### src/rtl/rs485_tx_arbiter_if.sv
// Source-side handshake bundle for rs485_tx_arbiter: two byte streams in, per-source grant/ack back.
interface rs485_tx_arbiter_if;
    logic [1:0] req;
    logic [7:0] tx_data0;
    logic [7:0] tx_data1;
    logic [1:0] tx_last;
    logic [1:0] grant;
    logic [1:0] byte_ack;

    modport master (
        output req, tx_data0, tx_data1, tx_last,
        input  grant, byte_ack
    );

    modport slave (
        input  req, tx_data0, tx_data1, tx_last,
        output grant, byte_ack
    );
endinterface

### src/rtl/rs485_tx_arbiter.sv
// Half-duplex RS485 transmitter: round-robin per-frame arbitration between two sources,
// 8N1 serialisation and driver-enable with guard intervals around each frame.
module rs485_tx_arbiter #(
    parameter int GUARD_BITS = 2
) (
    input  logic              clk,
    input  logic              reset,
    input  logic [7:0]        clk_per_bit,
    input  logic              rx_busy,
    rs485_tx_arbiter_if.slave src,
    output logic              Tx,
    output logic              DE,
    output logic              busy,
    output logic              underrun
);

    typedef enum logic [2:0] {IDLE, LEAD, START, DATA, STOP, TRAIL} state_t;

    localparam logic [3:0] GUARD_LAST = 4'(GUARD_BITS - 1);

    state_t     state_q, state_d;
    logic [7:0] cnt_q, cnt_d;
    logic [7:0] cpb_q, cpb_d;
    logic [7:0] shift_q, shift_d;
    logic [3:0] guard_q, guard_d;
    logic [2:0] bit_q, bit_d;
    logic       last_q, last_d;
    logic       owner_q, owner_d;
    logic       served_q, served_d;
    logic [1:0] ack_q, ack_d;
    logic       underrun_q, underrun_d;

    logic       bit_end;
    logic       owner_req;
    logic       owner_last;
    logic [7:0] owner_data;
    logic [1:0] owner_onehot;

    assign bit_end      = (cnt_q == cpb_q - 8'd1);
    assign owner_onehot = owner_q ? 2'b10 : 2'b01;
    assign owner_req    = owner_q ? src.req[1] : src.req[0];
    assign owner_last   = owner_q ? src.tx_last[1] : src.tx_last[0];
    assign owner_data   = owner_q ? src.tx_data1 : src.tx_data0;

    always_ff @(posedge clk or negedge reset) begin
        if (!reset) begin
            state_q    <= IDLE;
            cnt_q      <= 8'd0;
            cpb_q      <= 8'd2;
            shift_q    <= 8'd0;
            guard_q    <= 4'd0;
            bit_q      <= 3'd0;
            last_q     <= 1'b0;
            owner_q    <= 1'b0;
            served_q   <= 1'b1;
            ack_q      <= 2'b00;
            underrun_q <= 1'b0;
        end else begin
            state_q    <= state_d;
            cnt_q      <= cnt_d;
            cpb_q      <= cpb_d;
            shift_q    <= shift_d;
            guard_q    <= guard_d;
            bit_q      <= bit_d;
            last_q     <= last_d;
            owner_q    <= owner_d;
            served_q   <= served_d;
            ack_q      <= ack_d;
            underrun_q <= underrun_d;
        end
    end

    // The cycle counter free-runs through every bit period; states only act on bit_end.
    always_comb begin
        state_d    = state_q;
        cnt_d      = bit_end ? 8'd0 : cnt_q + 8'd1;
        cpb_d      = cpb_q;
        shift_d    = shift_q;
        guard_d    = guard_q;
        bit_d      = bit_q;
        last_d     = last_q;
        owner_d    = owner_q;
        served_d   = served_q;
        ack_d      = 2'b00;
        underrun_d = 1'b0;

        case (state_q)
            IDLE: begin
                cnt_d   = 8'd0;
                guard_d = 4'd0;
                bit_d   = 3'd0;
                if (!rx_busy && src.req != 2'b00) begin
                    case (src.req)
                        2'b01:   owner_d = 1'b0;
                        2'b10:   owner_d = 1'b1;
                        default: owner_d = ~served_q;
                    endcase
                    cpb_d   = (clk_per_bit < 8'd2) ? 8'd2 : clk_per_bit;
                    state_d = LEAD;
                end
            end
            LEAD: begin
                if (bit_end) begin
                    if (guard_q == GUARD_LAST) begin
                        guard_d = 4'd0;
                        shift_d = owner_data;
                        last_d  = owner_last;
                        ack_d   = owner_onehot;
                        state_d = START;
                    end else begin
                        guard_d = guard_q + 4'd1;
                    end
                end
            end
            START: begin
                if (bit_end) begin
                    bit_d   = 3'd0;
                    state_d = DATA;
                end
            end
            DATA: begin
                if (bit_end) begin
                    shift_d = shift_q >> 1;
                    bit_d   = bit_q + 3'd1;
                    if (bit_q == 3'd7)
                        state_d = STOP;
                end
            end
            STOP: begin
                // Back-to-back bytes: the next start bit follows the stop bit directly.
                if (bit_end) begin
                    if (last_q) begin
                        state_d = TRAIL;
                    end else if (owner_req) begin
                        shift_d = owner_data;
                        last_d  = owner_last;
                        ack_d   = owner_onehot;
                        state_d = START;
                    end else begin
                        underrun_d = 1'b1;
                        state_d    = TRAIL;
                    end
                end
            end
            TRAIL: begin
                if (bit_end) begin
                    if (guard_q == GUARD_LAST) begin
                        guard_d  = 4'd0;
                        served_d = owner_q;
                        state_d  = IDLE;
                    end else begin
                        guard_d = guard_q + 4'd1;
                    end
                end
            end
            default: state_d = IDLE;
        endcase
    end

    always_comb begin
        case (state_q)
            START:   Tx = 1'b0;
            DATA:    Tx = shift_q[0];
            default: Tx = 1'b1;
        endcase
    end

    assign busy         = (state_q != IDLE);
    assign DE           = busy;
    assign src.grant    = busy ? owner_onehot : 2'b00;
    assign src.byte_ack = ack_q;
    assign underrun     = underrun_q;

endmodule

### src/flat_wrapper.sv
// flat-port wrapper written by rule: the top's interface ports become plain ports
module rs485_tx_arbiter_flat 
#(
    parameter int GUARD_BITS = 2
)
  (clk, reset, clk_per_bit, rx_busy, Tx, DE, busy, underrun, src_req, src_tx_data0, src_tx_data1, src_tx_last, src_grant, src_byte_ack);
  rs485_tx_arbiter_if src_i ();
  input  logic clk;
  input  logic reset;
  input  logic [7:0] clk_per_bit;
  input  logic rx_busy;
  output logic Tx;
  output logic DE;
  output logic busy;
  output logic underrun;
  input wire logic [$bits(src_i.req)-1:0] src_req;
  input wire logic [$bits(src_i.tx_data0)-1:0] src_tx_data0;
  input wire logic [$bits(src_i.tx_data1)-1:0] src_tx_data1;
  input wire logic [$bits(src_i.tx_last)-1:0] src_tx_last;
  output wire logic [$bits(src_i.grant)-1:0] src_grant;
  output wire logic [$bits(src_i.byte_ack)-1:0] src_byte_ack;
  assign src_i.req = src_req;
  assign src_i.tx_data0 = src_tx_data0;
  assign src_i.tx_data1 = src_tx_data1;
  assign src_i.tx_last = src_tx_last;
  assign src_grant = src_i.grant;
  assign src_byte_ack = src_i.byte_ack;
  rs485_tx_arbiter #(.GUARD_BITS(GUARD_BITS)) u_core (.clk(clk), .reset(reset), .clk_per_bit(clk_per_bit), .rx_busy(rx_busy), .src(src_i), .Tx(Tx), .DE(DE), .busy(busy), .underrun(underrun));
endmodule
### config.mk
export PLATFORM = asap7
export DESIGN_NAME = rs485_tx_arbiter_flat
export DESIGN_NICKNAME = d
export VERILOG_FILES = /design/src/rtl/rs485_tx_arbiter_if.sv /design/src/rtl/rs485_tx_arbiter.sv /design/src/flat_wrapper.sv
export SDC_FILE = /design/constraint.sdc
export NUM_CORES = 1
export LEC_CHECK = 0
export ABC_AREA = 1
export CORE_AREA = 1.2 1.2 8 13.2
export CORNER = WC
export DETAILED_ROUTE_END_ITERATION = 16
export DIE_AREA = 0 0 9.2 14.4
export DONT_BUFFER_PORTS = 1
export PLACE_DENSITY_LB_ADDON = 0.08
export SLEW_MARGIN = 20
export SYNTH_ARGS = -nofsm -noshare
export SYNTH_HDL_FRONTEND = slang
export SYNTH_SLANG_ARGS = --single-unit
### constraint.sdc
# times in ps, capacitances in fF
create_clock -name clk -period 955 [get_ports clk]
set_clock_uncertainty 5 [all_clocks]
set_input_delay 0 -clock clk [delete_from_list [all_inputs] [get_ports clk]]
set_output_delay 0 -clock clk [all_outputs]
set_load 5 [all_outputs]
# --- Word level (Yosys, flattened, before mapping) ---
# Cells that the tools add are included.
totals:
  out_inout_bits: 8
  elab_cells: 107
  input_bits: 31
  register_bits: 40
op_classes:
  bitwise_logic: 1
  n_mux: 51
  eq_ne: 22
  n_reduce_logical: 17
  order_cmp: 1
  n_addsub: 4
ops:
  columns: ["cell", "n"]
  rows:
  - ["8-bit 2-to-1 mux", 10]
  - ["3-bit 2-to-1 mux", 13]
  - ["8-bit case mux with 3 select lines", 1]
  - ["2-bit by 1-bit != test with 1-bit output (second input constant)", 11]
  - ["3-bit case mux with 6 select lines", 1]
  - ["2-bit 2-to-1 mux", 7]
  - ["1-bit 2-to-1 mux", 11]
  - ["3-bit equality test (second input constant)", 3]
  - ["3-bit case mux with 3 select lines", 1]
  - ["9-bit AND reduction", 1]
  - ["3-bit nonzero test", 3]
  - ["8-bit by 1-bit adder with 8-bit output (second input constant)", 1]
  - ["8-bit equality test", 1]
  - ["8-bit by 2-bit less-than comparator with 1-bit output (second input constant)", 1]
  - ["4-bit 2-to-1 mux", 2]
  - ["4-bit case mux with 2 select lines", 1]
  - ["8-bit by 1-bit subtractor with 8-bit output (second input constant)", 1]
  - ["7-bit AND reduction", 1]
  - ["3-bit by 2-bit equality test with 1-bit output (second input constant)", 2]
  - ["1-bit case mux with 2 select lines", 3]
  - ["3-bit AND reduction", 2]
  - ["2-bit nonzero test", 3]
  - ["4-bit by 1-bit adder with 4-bit output (second input constant)", 1]
  - ["4-bit by 1-bit equality test with 1-bit output (second input constant)", 1]
  - ["13 further kinds", 14]

# --- Logic depth before layout (Yosys ltp) ---
# Gate-level depths: netlist of the first run.
logic_depth:
  depth_word: 5
  mapped_depth: 11
  mapped_depth_nobuf: 10

# --- Least setup slack after synthesis of the first run ---
# No wires, ideal clock.
synth_timing:
  path_kind: "flip-flop to flip-flop"
  startpoint: "register u_core.cpb_q[1]"
  endpoint: "register u_core.shift_q[0]"
  setup_ps: 41.0
  period_less_slack_ps: 506.5
  required_ps: 909.0
  arrival_ps: 460.5
  path_slack_ps: 448.5
  path_stages_with_launch: 10
  n_path_buf: 0
  path_cell_list: "DFFASRHQNx1 -> NAND2x2 -> NOR3x2 -> AOI21x1 -> NAND2x1 -> OAI21x1 -> NOR2x2 -> AOI21x1 -> OAI21x1 -> OAI21x1"
synth_via:
  elab_chain_len: 4
  elab_cells_between_ends: 6
  classes_between: "add/sub (1); eq/ne (4); reduce/logical (1)"
synth_lines:
  columns: ["element", "line", "text"]
  rows:
  - ["start, declared", "rs485_tx_arbiter.sv:23", "logic [7:0] cpb_q, cpb_d;"]
  - ["start signal, assigned", "rs485_tx_arbiter.sv:61", "cpb_q <= cpb_d;"]
  - ["8-bit by 1-bit subtractor with 8-bit output (*)", "rs485_tx_arbiter.sv:39", "assign bit_end = (cnt_q == cpb_q - 8'd1);"]
  - ["8-bit equality test (*)", "rs485_tx_arbiter.sv:39", null]
  - ["2-bit by 1-bit != test with 1-bit output (no source line)", null, null]
  - ["7-bit AND reduction (no source line) (*)", null, null]
  - ["end signal, assigned", "rs485_tx_arbiter.sv:62", "shift_q <= shift_d;"]
  - ["end, declared", "rs485_tx_arbiter.sv:24", "logic [7:0] shift_q, shift_d;"]
# Mark *: on every way between the ends. The rest lies on a longest branch, timed or not.
# A chain may end at the register's enable or synchronous reset.

# --- Worst setup path after layout of the first run ---
layout_timing:
  startpoint: "register u_core.state_q[0]"
  endpoint: "register u_core.cpb_q[0]"
layout_via:
  elab_chain_len: 2
layout_lines:
  columns: ["element", "line", "text"]
  rows:
  - ["start, declared", "rs485_tx_arbiter.sv:21", "state_t state_q, state_d;"]
  - ["start signal, assigned", "rs485_tx_arbiter.sv:59", "state_q <= state_d;"]
  - ["3-bit zero test", "rs485_tx_arbiter.sv:87", "case (state_q)"]
  - ["2-bit AND reduction (no source line)", null, null]
# Every way passes these cells.

==> flow_summary.ini, run 1 <==
[synthesis]
ys_seq_elements = 40
synth_cells = 334
avgSynthCellArea_um2 = 0.128
ys_seq_area_share_pct = 35.4
synth.area.top_cells = DFFASRHQNx1 (35%), OAI21x1 (11%), NAND2x1 (6.3%), NOR2x1 (6.1%), INVx1 (5.2%)
async_flop_share_pct = 100
synth_cell_types = 30
synthesis.area_um2 = 42.9
yosys.area.top_type = DFFASRHQNx1
synthTopCellsByCount = INVx1 (51), OAI21x1 (42), DFFASRHQNx1 (40)
yosysMostFrequentCell = INVx1
ys_warn_count = 1
synth_top_area_share_pct = 35.4
synth_ff_type = DFFASRHQNx1

[placed_design]
place_congestion = 0.559
place_area_um2 = 46.4
portBuffers = 0
dpl.hpwl_um = 600

[hold_path]
hold_end = u_core.underrun
min-delay-start = src_req[0]
hold_depth = 5
min_path_type = input port to register

[worst_setup_path]
required_ps = 1004
cp_max_fo = 16
start_kind = register
reg2reg_from = u_core.state_q[0]
reg2reg_slack_ps = 315
arrival_ps = 688
rr_worst_depth = 8
path_class = register to register
cp-end-kind = register
r2r_end = u_core.cpb_q[0]

[clock_tree]
clk_latency_ps = 81
cts_tree = done
clk_transition_reported_paths_ps = 35
root_buffer = BUFx4
cts_setup_buffers = 0
cts.sinks = 40
numCtsBuffers = 5
h-tree-depth = 2
cts_buffer_depth = 2

[timing]
max_slew_margin_pct = 32.2
finalSetupViolCount = 0
fin_crit_sh_pct = 67.0
tightest_slew_ps = 217
post-route-min-period_ps = 640
rsz0062_at_grt = false
fmax_ghz = 1.56
tns_ps = 0
slew_viol_final = 0
hold_viol = 0

[finish]
multi_input_area_um2 = 24.4
finish.instance_area_um2 = 52.9
diodes = 0
area_delta_synth_final_pct = 23.5
nets = 478
drive_gt1_share_pct = 29.5
register_area_um2 = 15.2
fill_cells = 457

[die]
start_util_pct = 54.7
die_w_um = 9.20
io_pins = 39
dieArea_um2 = 132
rows = 43
core_um2 = 78.4
die_h_um = 14.4

[detailed_routing]
final_antenna_net_count = 0
drc = 0
vias_per_cell = 6.00
firstDrtPassIters = 5
via_count = 3203
initialDrtViolationCount = 69
wl_per_cell_um = 1.56
wl_um = 835

[status]
outcome = completed

[power]
pwr-share-clk_pct = 9.4
powerDensity_mw_per_mm2 = 4800
internal-power_uw = 130
ir_drop_uv = 1750
pwr-share-comb_pct = 64.3
p_switching_uw = 124
sequentialPowerShare_pct = 26.3
switching_share_pct = 48.8
p_leak_nw = 470

[grt]
grt_pass1_wl_um = 1420
grt_usage_pct = 8.05
grt_pass1_vias = 3158
grt_max_degree = 41
grt_remaining_overflow = 0

[flow_run]
drv_cap = 0
==> routing by layer <==
metal / routed length, um / global-route usage, %
M5: 33 / 2.71
M6: 0 / 0
M3: 487 / 19.3
M2: 256 / 14.2
M4: 57 / 2.36
M7: 0 / 0
==> power by group through the flow <==
| stage | clock network [mW] | logic, mW | registers [mW] |
|---|---|---|---|
| 2_1_floorplan | 0 | 0.138 | 0.0627 |
| 3_3_place_gp | 0 | 0.144 | 0.0675 |
| 3_5_place_dp | 0 | 0.145 | 0.0677 |
| 4_1_cts | 0.0242 | 0.163 | 0.0669 |
| 5_1_grt | 0.0252 | 0.172 | 0.0680 |
| 6_report | 0.0239 | 0.164 | 0.0668 |
==> cell usage in the layout, fill, tap and decap left out <==
master and instances:
AND2x2 13, AND3x1 16, AND4x1 1, AO21x1 23
AOI211x1 2, AOI21x1 16, AOI22x1 1, BUFx2 77
BUFx4 5, BUFx6f 2, BUFx8 1, DFFASRHQNx1 40
INVx1 51, INVx2 5, MAJx2 1, NAND2x1 31
NAND2x2 4, NAND3x1 7, NOR2x1 30, NOR2x2 1
NOR3x1 4, NOR3x2 2, OA211x2 8, OA21x2 6
OAI21x1 42, OR3x1 8, OR4x1 1, OR5x1 1
TIEHIx1 40, XNOR2x2 5, XOR2x1 2, XOR2x2 2
==> cell families after synthesis <==
family	share of synthesized area, %
AND/OR/NAND/NOR	27.9
AO/OA/AOI/OAI	25.2
buffers and inverters	7.62
flip-flops	35.4
XOR/XNOR	3.44
adder cells (fa/ha/maj)	0.306
other	0.102
==> through the flow <==
step	instances	total power, mW	hold slack, ps	setup WS [ps]	utilization, %
6_report	534	0.254	4.25	315	67.5
5_1_grt	534	0.265	4.21	288	67.5
4_1_cts	534	0.254	2.94	313	67.5
3_5_place_dp	450	0.212	-36.4	366	59.2
3_3_place_gp	450	0.211	-35.2	373	59.2
2_1_floorplan	373	0.201	-47.8	449	-
==> sequential cells by signal, summed over array words and instances (netlist names) <==
register,count
u_core.bit_q,3
u_core.cnt_q,8
u_core.state_q,3
u_core.shift_q,8
u_core.guard_q,4
u_core.served_q,1
u_core.cpb_q,8
u_core.last_q,1
u_core.underrun,1
u_core.owner_q,1
u_core.src.byte_ack,2
==> area by class of cell <==
cell class	instances	area share (%)
repair buffers	77	10.9
inverters	56	4.77
well taps	86	4.74
clock buffers	8	1.57
flip-flops and latches	40	28.7
tie cells	40	3.31
multi-input cells	227	46.1
==> critical path, stage by stage (launching register included) <==
cell and delay, ps:
DFFASRHQNx1 127, AND3x1 68, INVx2 92, NOR2x1 130, INVx1 67, AO21x1 39, BUFx2 26, OA21x2 30
BUFx2 27
==> worst max-delay path by stage <==
stage                       from                 to  slack, ps  cells past startpoint
2_1_floorplan    u_core.cpb_q[1]  u_core.shift_q[0]        449                      9
3_3_place_gp   u_core.state_q[0]    u_core.cpb_q[0]        373                      6
3_5_place_dp   u_core.state_q[0]    u_core.cpb_q[0]        366                      6
4_1_cts        u_core.state_q[0]    u_core.cpb_q[0]        313                      8
5_1_grt        u_core.state_q[0]    u_core.cpb_q[0]        288                      8
6_report       u_core.state_q[0]    u_core.cpb_q[0]        315                      8
==> timing repair <==
| action | in CTS | in global routing |
|---|---|---|
| hold buffers | 76 | 0 |
| hold endpoints to repair | 64 | 0 |
| setup endpoints to repair | 0 | 0 |
(Power assumes the default switching activity.)
==> run 2: changes to the inputs <==
Clock period 955 ps to 538 ps, I/O delays scaled along.
==> flow_summary.ini, run 2 (synthesized netlist as in run 1, its figures left out) <==
[die]
dieArea_um2 = 132
io_pins = 39
die_h_um = 14.4
core_um2 = 78.4
rows = 43
die_w_um = 9.20
start_util_pct = 54.7

[timing]
max_slew_margin_pct = 52.7
tns_ps = 0
rsz0062_at_grt = false
whs_ps = 5.35
hold_viol = 0
slew_viol_final = 0
tightest_slew_ps = 151
fin_crit_sh_pct = 96.0
finalSetupViolCount = 0
post-route-min-period_ps = 516
final.setup.worst_slack_ps = 21.5
fmax_ghz = 1.94

[detailed_routing]
firstDrtPassIters = 3
wl_per_cell_um = 1.57
vias_per_cell = 5.85
wl_um = 873
drc = 0
initialDrtViolationCount = 32
final_antenna_net_count = 0
via_count = 3252

[worst_setup_path]
arrival_ps = 563
slowest_stage = DFFASRHQNx1
start_kind = register
required_ps = 585
cp_max_fo = 6
cp-end-kind = register
path_class = register to register
cp_slowest_stage_delay_ps = 124
critPathBufInv = 2
crit_family = simple AND/OR/NAND/NOR gates
crit_path_cell_trace = BUFx2, XNOR2x2, AND2x2, NOR2x1, NOR2x1, NAND2x2, NOR3x2, BUFx2, OAI21x1, OAI21x1

[clock_tree]
numCtsBuffers = 5
cts_buffer_depth = 2
root_buffer = BUFx4
cts.sinks = 40
clk_latency_ps = 82
h-tree-depth = 2
cts_tree = done
clk_transition_reported_paths_ps = 36

[finish]
postLayoutCoreUtil_pct = 70.0
largestRegisters = u_core.cnt_q: 8 flops, u_core.cpb_q: 8 flops, u_core.shift_q: 8 flops
nets = 500
finish.instance_area_um2 = 54.9
drive_gt1_share_pct = 32.8
fill_cells = 445
area_delta_synth_final_pct = 28.1
diodes = 0
layout.cells.non_filler = 556
final_common_cell = BUFx2
most-common-layout-cells = BUFx2 (94), INVx1 (51), OAI21x1 (42)

[grt]
grt_remaining_overflow = 0
grt_usage_pct = 8.45
grt_max_degree = 41
grt_pass1_wl_um = 1470
grt_pass1_vias = 3203

[placed_design]
portBuffers = 0
place_congestion = 0.573
dpl.hpwl_um = 645
placedCellCount = 469
dpl_worst_slack_ps = 16.7
place_area_um2 = 47.8

[flow_run]
drv_cap = 0

[power]
ir_drop_uv = 3120
sequentialPowerShare_pct = 24.1
powerDensity_mw_per_mm2 = 8710
pwr-share-clk_pct = 11.0
switching_share_pct = 47.4
p_leak_nw = 507
p_switching_uw = 226
internal-power_uw = 251
pwr-share-comb_pct = 64.9
total_power_uw = 478

[status]
outcome = completed

[hold_path]
min_path_type = input port to async pin
run 2: cell types whose count changed in the layout (fill, tap and decap cells not counted):
cell	before	now
BUFx3	0	2
BUFx6f	2	3
BUFx10	0	2
BUFx2	77	94
run 2: what timing repair did:
| action | in CTS | in global routing |
|---|---|---|
| hold endpoints to repair | 64 | 0 |
| setup endpoints to repair | 0 | 8 |
| hold buffers | 77 | 0 |
| setup buffers | 0 | 2 |
run 2: path summary, 6_finish.rpt:
check	slack (ps)	endpoint	start	cells past startpoint
max	22	u_core.state_q[2]	u_core.cpb_q[1]	10
min	5	u_core.state_q[1]	reset	5
max reg2reg	22	u_core.state_q[2]	u_core.cpb_q[1]	10
min reg2reg	89	u_core.guard_q[3]	u_core.guard_q[3]	1
max in group asynchronous	458	u_core.served_q	reset	5
min in group clk	6	u_core.shift_q[4]	src_tx_data0[4]	6
run 2: layer usage:
layer  GRT usage (%)  vias up  wire length (um)
M2              15.7     1781               275
M6                 0        0                 0
M5              3.08        0                37
M1                 -     1313                 -
M7                 0        -                 0
M3              19.8      130               507
M4              1.96       28                53
run 2: power by group through the flow:
| stage | combinational [mW] | sequential [mW] | clock, mW |
|---|---|---|---|
| after floorplan | 0.245 | 0.111 | 0 |
| final | 0.310 | 0.115 | 0.0527 |
| after detailed placement | 0.275 | 0.117 | 0 |
| after global routing | 0.326 | 0.117 | 0.0551 |
| after CTS | 0.307 | 0.116 | 0.0535 |
| after global placement | 0.273 | 0.117 | 0 |
run 2: area by class of cell:
cell class	count	area [um^2]	area share [%]
multi-input cells	227	24.4	44.4
clock buffers	8	1.09	1.99
flip-flops and latches	40	15.2	27.6
repair buffers	99	7.46	13.6
tie cells	40	1.75	3.19
inverters	56	2.52	4.59
well taps	86	2.51	4.57
run 2: worst reg2reg max path, stage by stage (launching register included):
cell	delay, ps
DFFASRHQNx1	124
BUFx2	50
XNOR2x2	49
AND2x2	33
NOR2x1	18
NOR2x1	27
NAND2x2	29
NOR3x2	38
BUFx2	55
OAI21x1	35
OAI21x1	27
==> run 3: changes to the inputs <==
Settings changed: ABC_AREA 1 to unset, CORE_AREA 1.2 1.2 8 13.2 to 2 2 11.5 9.8, DIE_AREA 0 0 9.2 14.4 to 0 0 13.5 11.8.
==> flow_summary.ini, run 3 <==
[status]
outcome = completed

[hold_path]
min_path_type = input port to register

[die]
io_pins = 39
dieArea_um2 = 159
die_h_um = 11.8
core_um2 = 71.0
start_util_pct = 53.8
die_w_um = 13.5
rows = 28

[synthesis]
ys_warn_count = 1
synth.area.top_cells = DFFASRHQNx1 (40%), AND3x1 (5.7%), AO21x1 (5.7%), NAND2x1 (4.8%), INVx1 (3.5%)
async_flop_share_pct = 100
ys_seq_elements = 40
synthTopCellsByCount = DFFASRHQNx1 (40), INVx1 (31), AND3x1 (25), AO21x1 (25), NAND2x1 (21)
synth_fa_ha_area_share_pct = 0
yosysMostFrequentCell = DFFASRHQNx1
synth_compound_area_share_pct = 21.8
synthesis.area_um2 = 38.2
synth_comb_area_leader = simple AND/OR/NAND/NOR gates
synth_top_area_share_pct = 39.7
yosys.area.top_type = DFFASRHQNx1
synth_ff_type = DFFASRHQNx1
synthSimpleGateAreaFrac_pct = 26.1
ys_seq_area_share_pct = 39.7
synth_cells = 278
synth_xor_area_share_pct = 5.04
synth_cell_types = 33
avgSynthCellArea_um2 = 0.137

[worst_setup_path]
slowest_stage = DFFASRHQNx1
cp_max_fo = 11
crit_path_cell_trace = AND5x2, XNOR2x2, AND3x1, OA211x2, BUFx2, NAND2x1, AO32x1
critPathBufInv = 1
cp_slowest_stage_delay_ps = 125
crit_family = simple AND/OR/NAND/NOR gates
start_kind = register
path_class = register to register
cp-end-kind = register
arrival_ps = 575
required_ps = 588

[finish]
fill_cells = 383
drive_gt1_share_pct = 37.8
area_delta_synth_final_pct = 24.2
diodes = 0
final_common_cell = BUFx2
most-common-layout-cells = BUFx2 (91), DFFASRHQNx1 (40), TIEHIx1 (40)
postLayoutCoreUtil_pct = 66.8
layout.cells.non_filler = 455
nets = 429
largestRegisters = u_core.cnt_q: 8 flops, u_core.cpb_q: 8 flops, u_core.shift_q: 8 flops

[power]
powerDensity_mw_per_mm2 = 2100
ir_drop_uv = 870
total_power_uw = 99.7
p_leak_nw = 555

[timing]
tightest_slew_ps = 157
slew_viol_final = 0
max_slew_margin_pct = 50.9
fmax_ghz = 1.91
fin_crit_sh_pct = 97.6
rsz0062_at_grt = true
finalSetupViolCount = 0
final.setup.worst_slack_ps = 13.2
hold_viol = 0
post-route-min-period_ps = 525

[clock_tree]
root_buffer = BUFx2
cts_tree = done
numCtsBuffers = 5
clk_transition_reported_paths_ps = 58
cts.sinks = 40
h-tree-depth = 2
clk_latency_ps = 83
cts_buffer_depth = 2

[detailed_routing]
wl_per_cell_um = 1.93
drc = 0
wl_m2_um = 324
m3_wirelength_um = 425
firstDrtPassIters = 4
wl_um = 876
via_count = 3094
final_antenna_net_count = 0
vias_per_cell = 6.80
initialDrtViolationCount = 96
wl_m4_um = 91

[grt]
grt_usage_pct = 6.66
grt_pass1_wl_um = 1400
grt_pass1_vias = 2773
grt_remaining_overflow = 0
grt_max_degree = 41

[flow_run]
drv_cap = 0

[placed_design]
portBuffers = 0
dpl_worst_slack_ps = 20.3
dpl.hpwl_um = 590
place_congestion = 0.556
placedCellCount = 370
-- run 3: changes by cell type after synthesis, sizes merged, moves of 11 or more --
cell   previous run  this run
INV              56        31
OAI21            42         4
AOI21            16         5
NOR2             31        12
NAND2            35        21
-- run 3: path summary, 6_finish.rpt --
check | slack (ps) | cells after the start | from | endpoint
max | 13 | 7 | u_core.cpb_q[3] | u_core.last_q
min in group asynchronous | 20 | 6 | reset | u_core.cpb_q[6]
min reg2reg | 78 | 1 | u_core.shift_q[7] | u_core.shift_q[7]
min | 3 | 6 | src_tx_data1[3] | u_core.shift_q[3]
max reg2reg | 13 | 7 | u_core.cpb_q[3] | u_core.last_q
max in group asynchronous | 433 | 6 | reset | u_core.cpb_q[1]
-- run 3: cells by family after synthesis --
logic type      Yosys count
compound gates           73
xor+xnor                 12
buf+inv                  45
flops                    40
other cells               1
simple gates            107
-- run 3: timing repair --
| item | 4_1_cts | 5_1_grt |
|---|---|---|
| hold endpoints to repair | 61 | 5 |
| hold buffers | 69 | 5 |
| setup endpoints to repair | 0 | 7 |
| setup buffers | 0 | 3 |
-- run 3: final cells by class --
| class | count | area (um^2) | share of cell area, % |
|---|---|---|---|
| tie cells | 40 | 1.75 | 3.69 |
| inverters | 31 | 1.36 | 2.86 |
| repair buffers | 88 | 6.63 | 14.0 |
| multi-input cells | 192 | 20.2 | 42.6 |
| flip-flops and latches | 40 | 15.2 | 32.0 |
| clock buffers | 7 | 0.642 | 1.35 |
| clock inverters | 1 | 0.0729 | 0.154 |
| well taps | 56 | 1.63 | 3.44 |
-- run 3: stage by stage --
step | TNS (ps) | area [um^2] | hold slack, ps
floorplan | 0 | 39.9 | -47.8
global placement | 0 | 41.0 | -41.8
detailed placement | 0 | 41.0 | -41.7
CTS | 0 | 46.9 | 0.485
global route | -0.721 | 47.5 | 0.435
finish | 0 | 47.5 | 2.51
-- run 3: worst reg2reg max path, stage by stage, from the launching register on --
cell and delay (ps):
DFFASRHQNx1 125, AND5x2 78, XNOR2x2 57, AND3x1 24, OA211x2 81, BUFx2 62
NAND2x1 27, AO32x1 39
-- run 3: report_power, final --
| part | total [mW] | switching, mW | internal [mW] |
|---|---|---|---|
| registers | 0.0480 | 0 | 0.0479 |
| logic | 0.0128 | 0.00610 | 0.00624 |
| clock network | 0.0389 | 0.0233 | 0.0156 |
-- run 3: metal layers --
layer	up-vias	GRT usage [%]	share of wire, %
M6	0	0	0
M5	0	1.94	3.9
M3	210	12.5	49
M4	36	1.84	10
M2	1684	16.3	37
M7	-	0	0
M1	1164	-	-
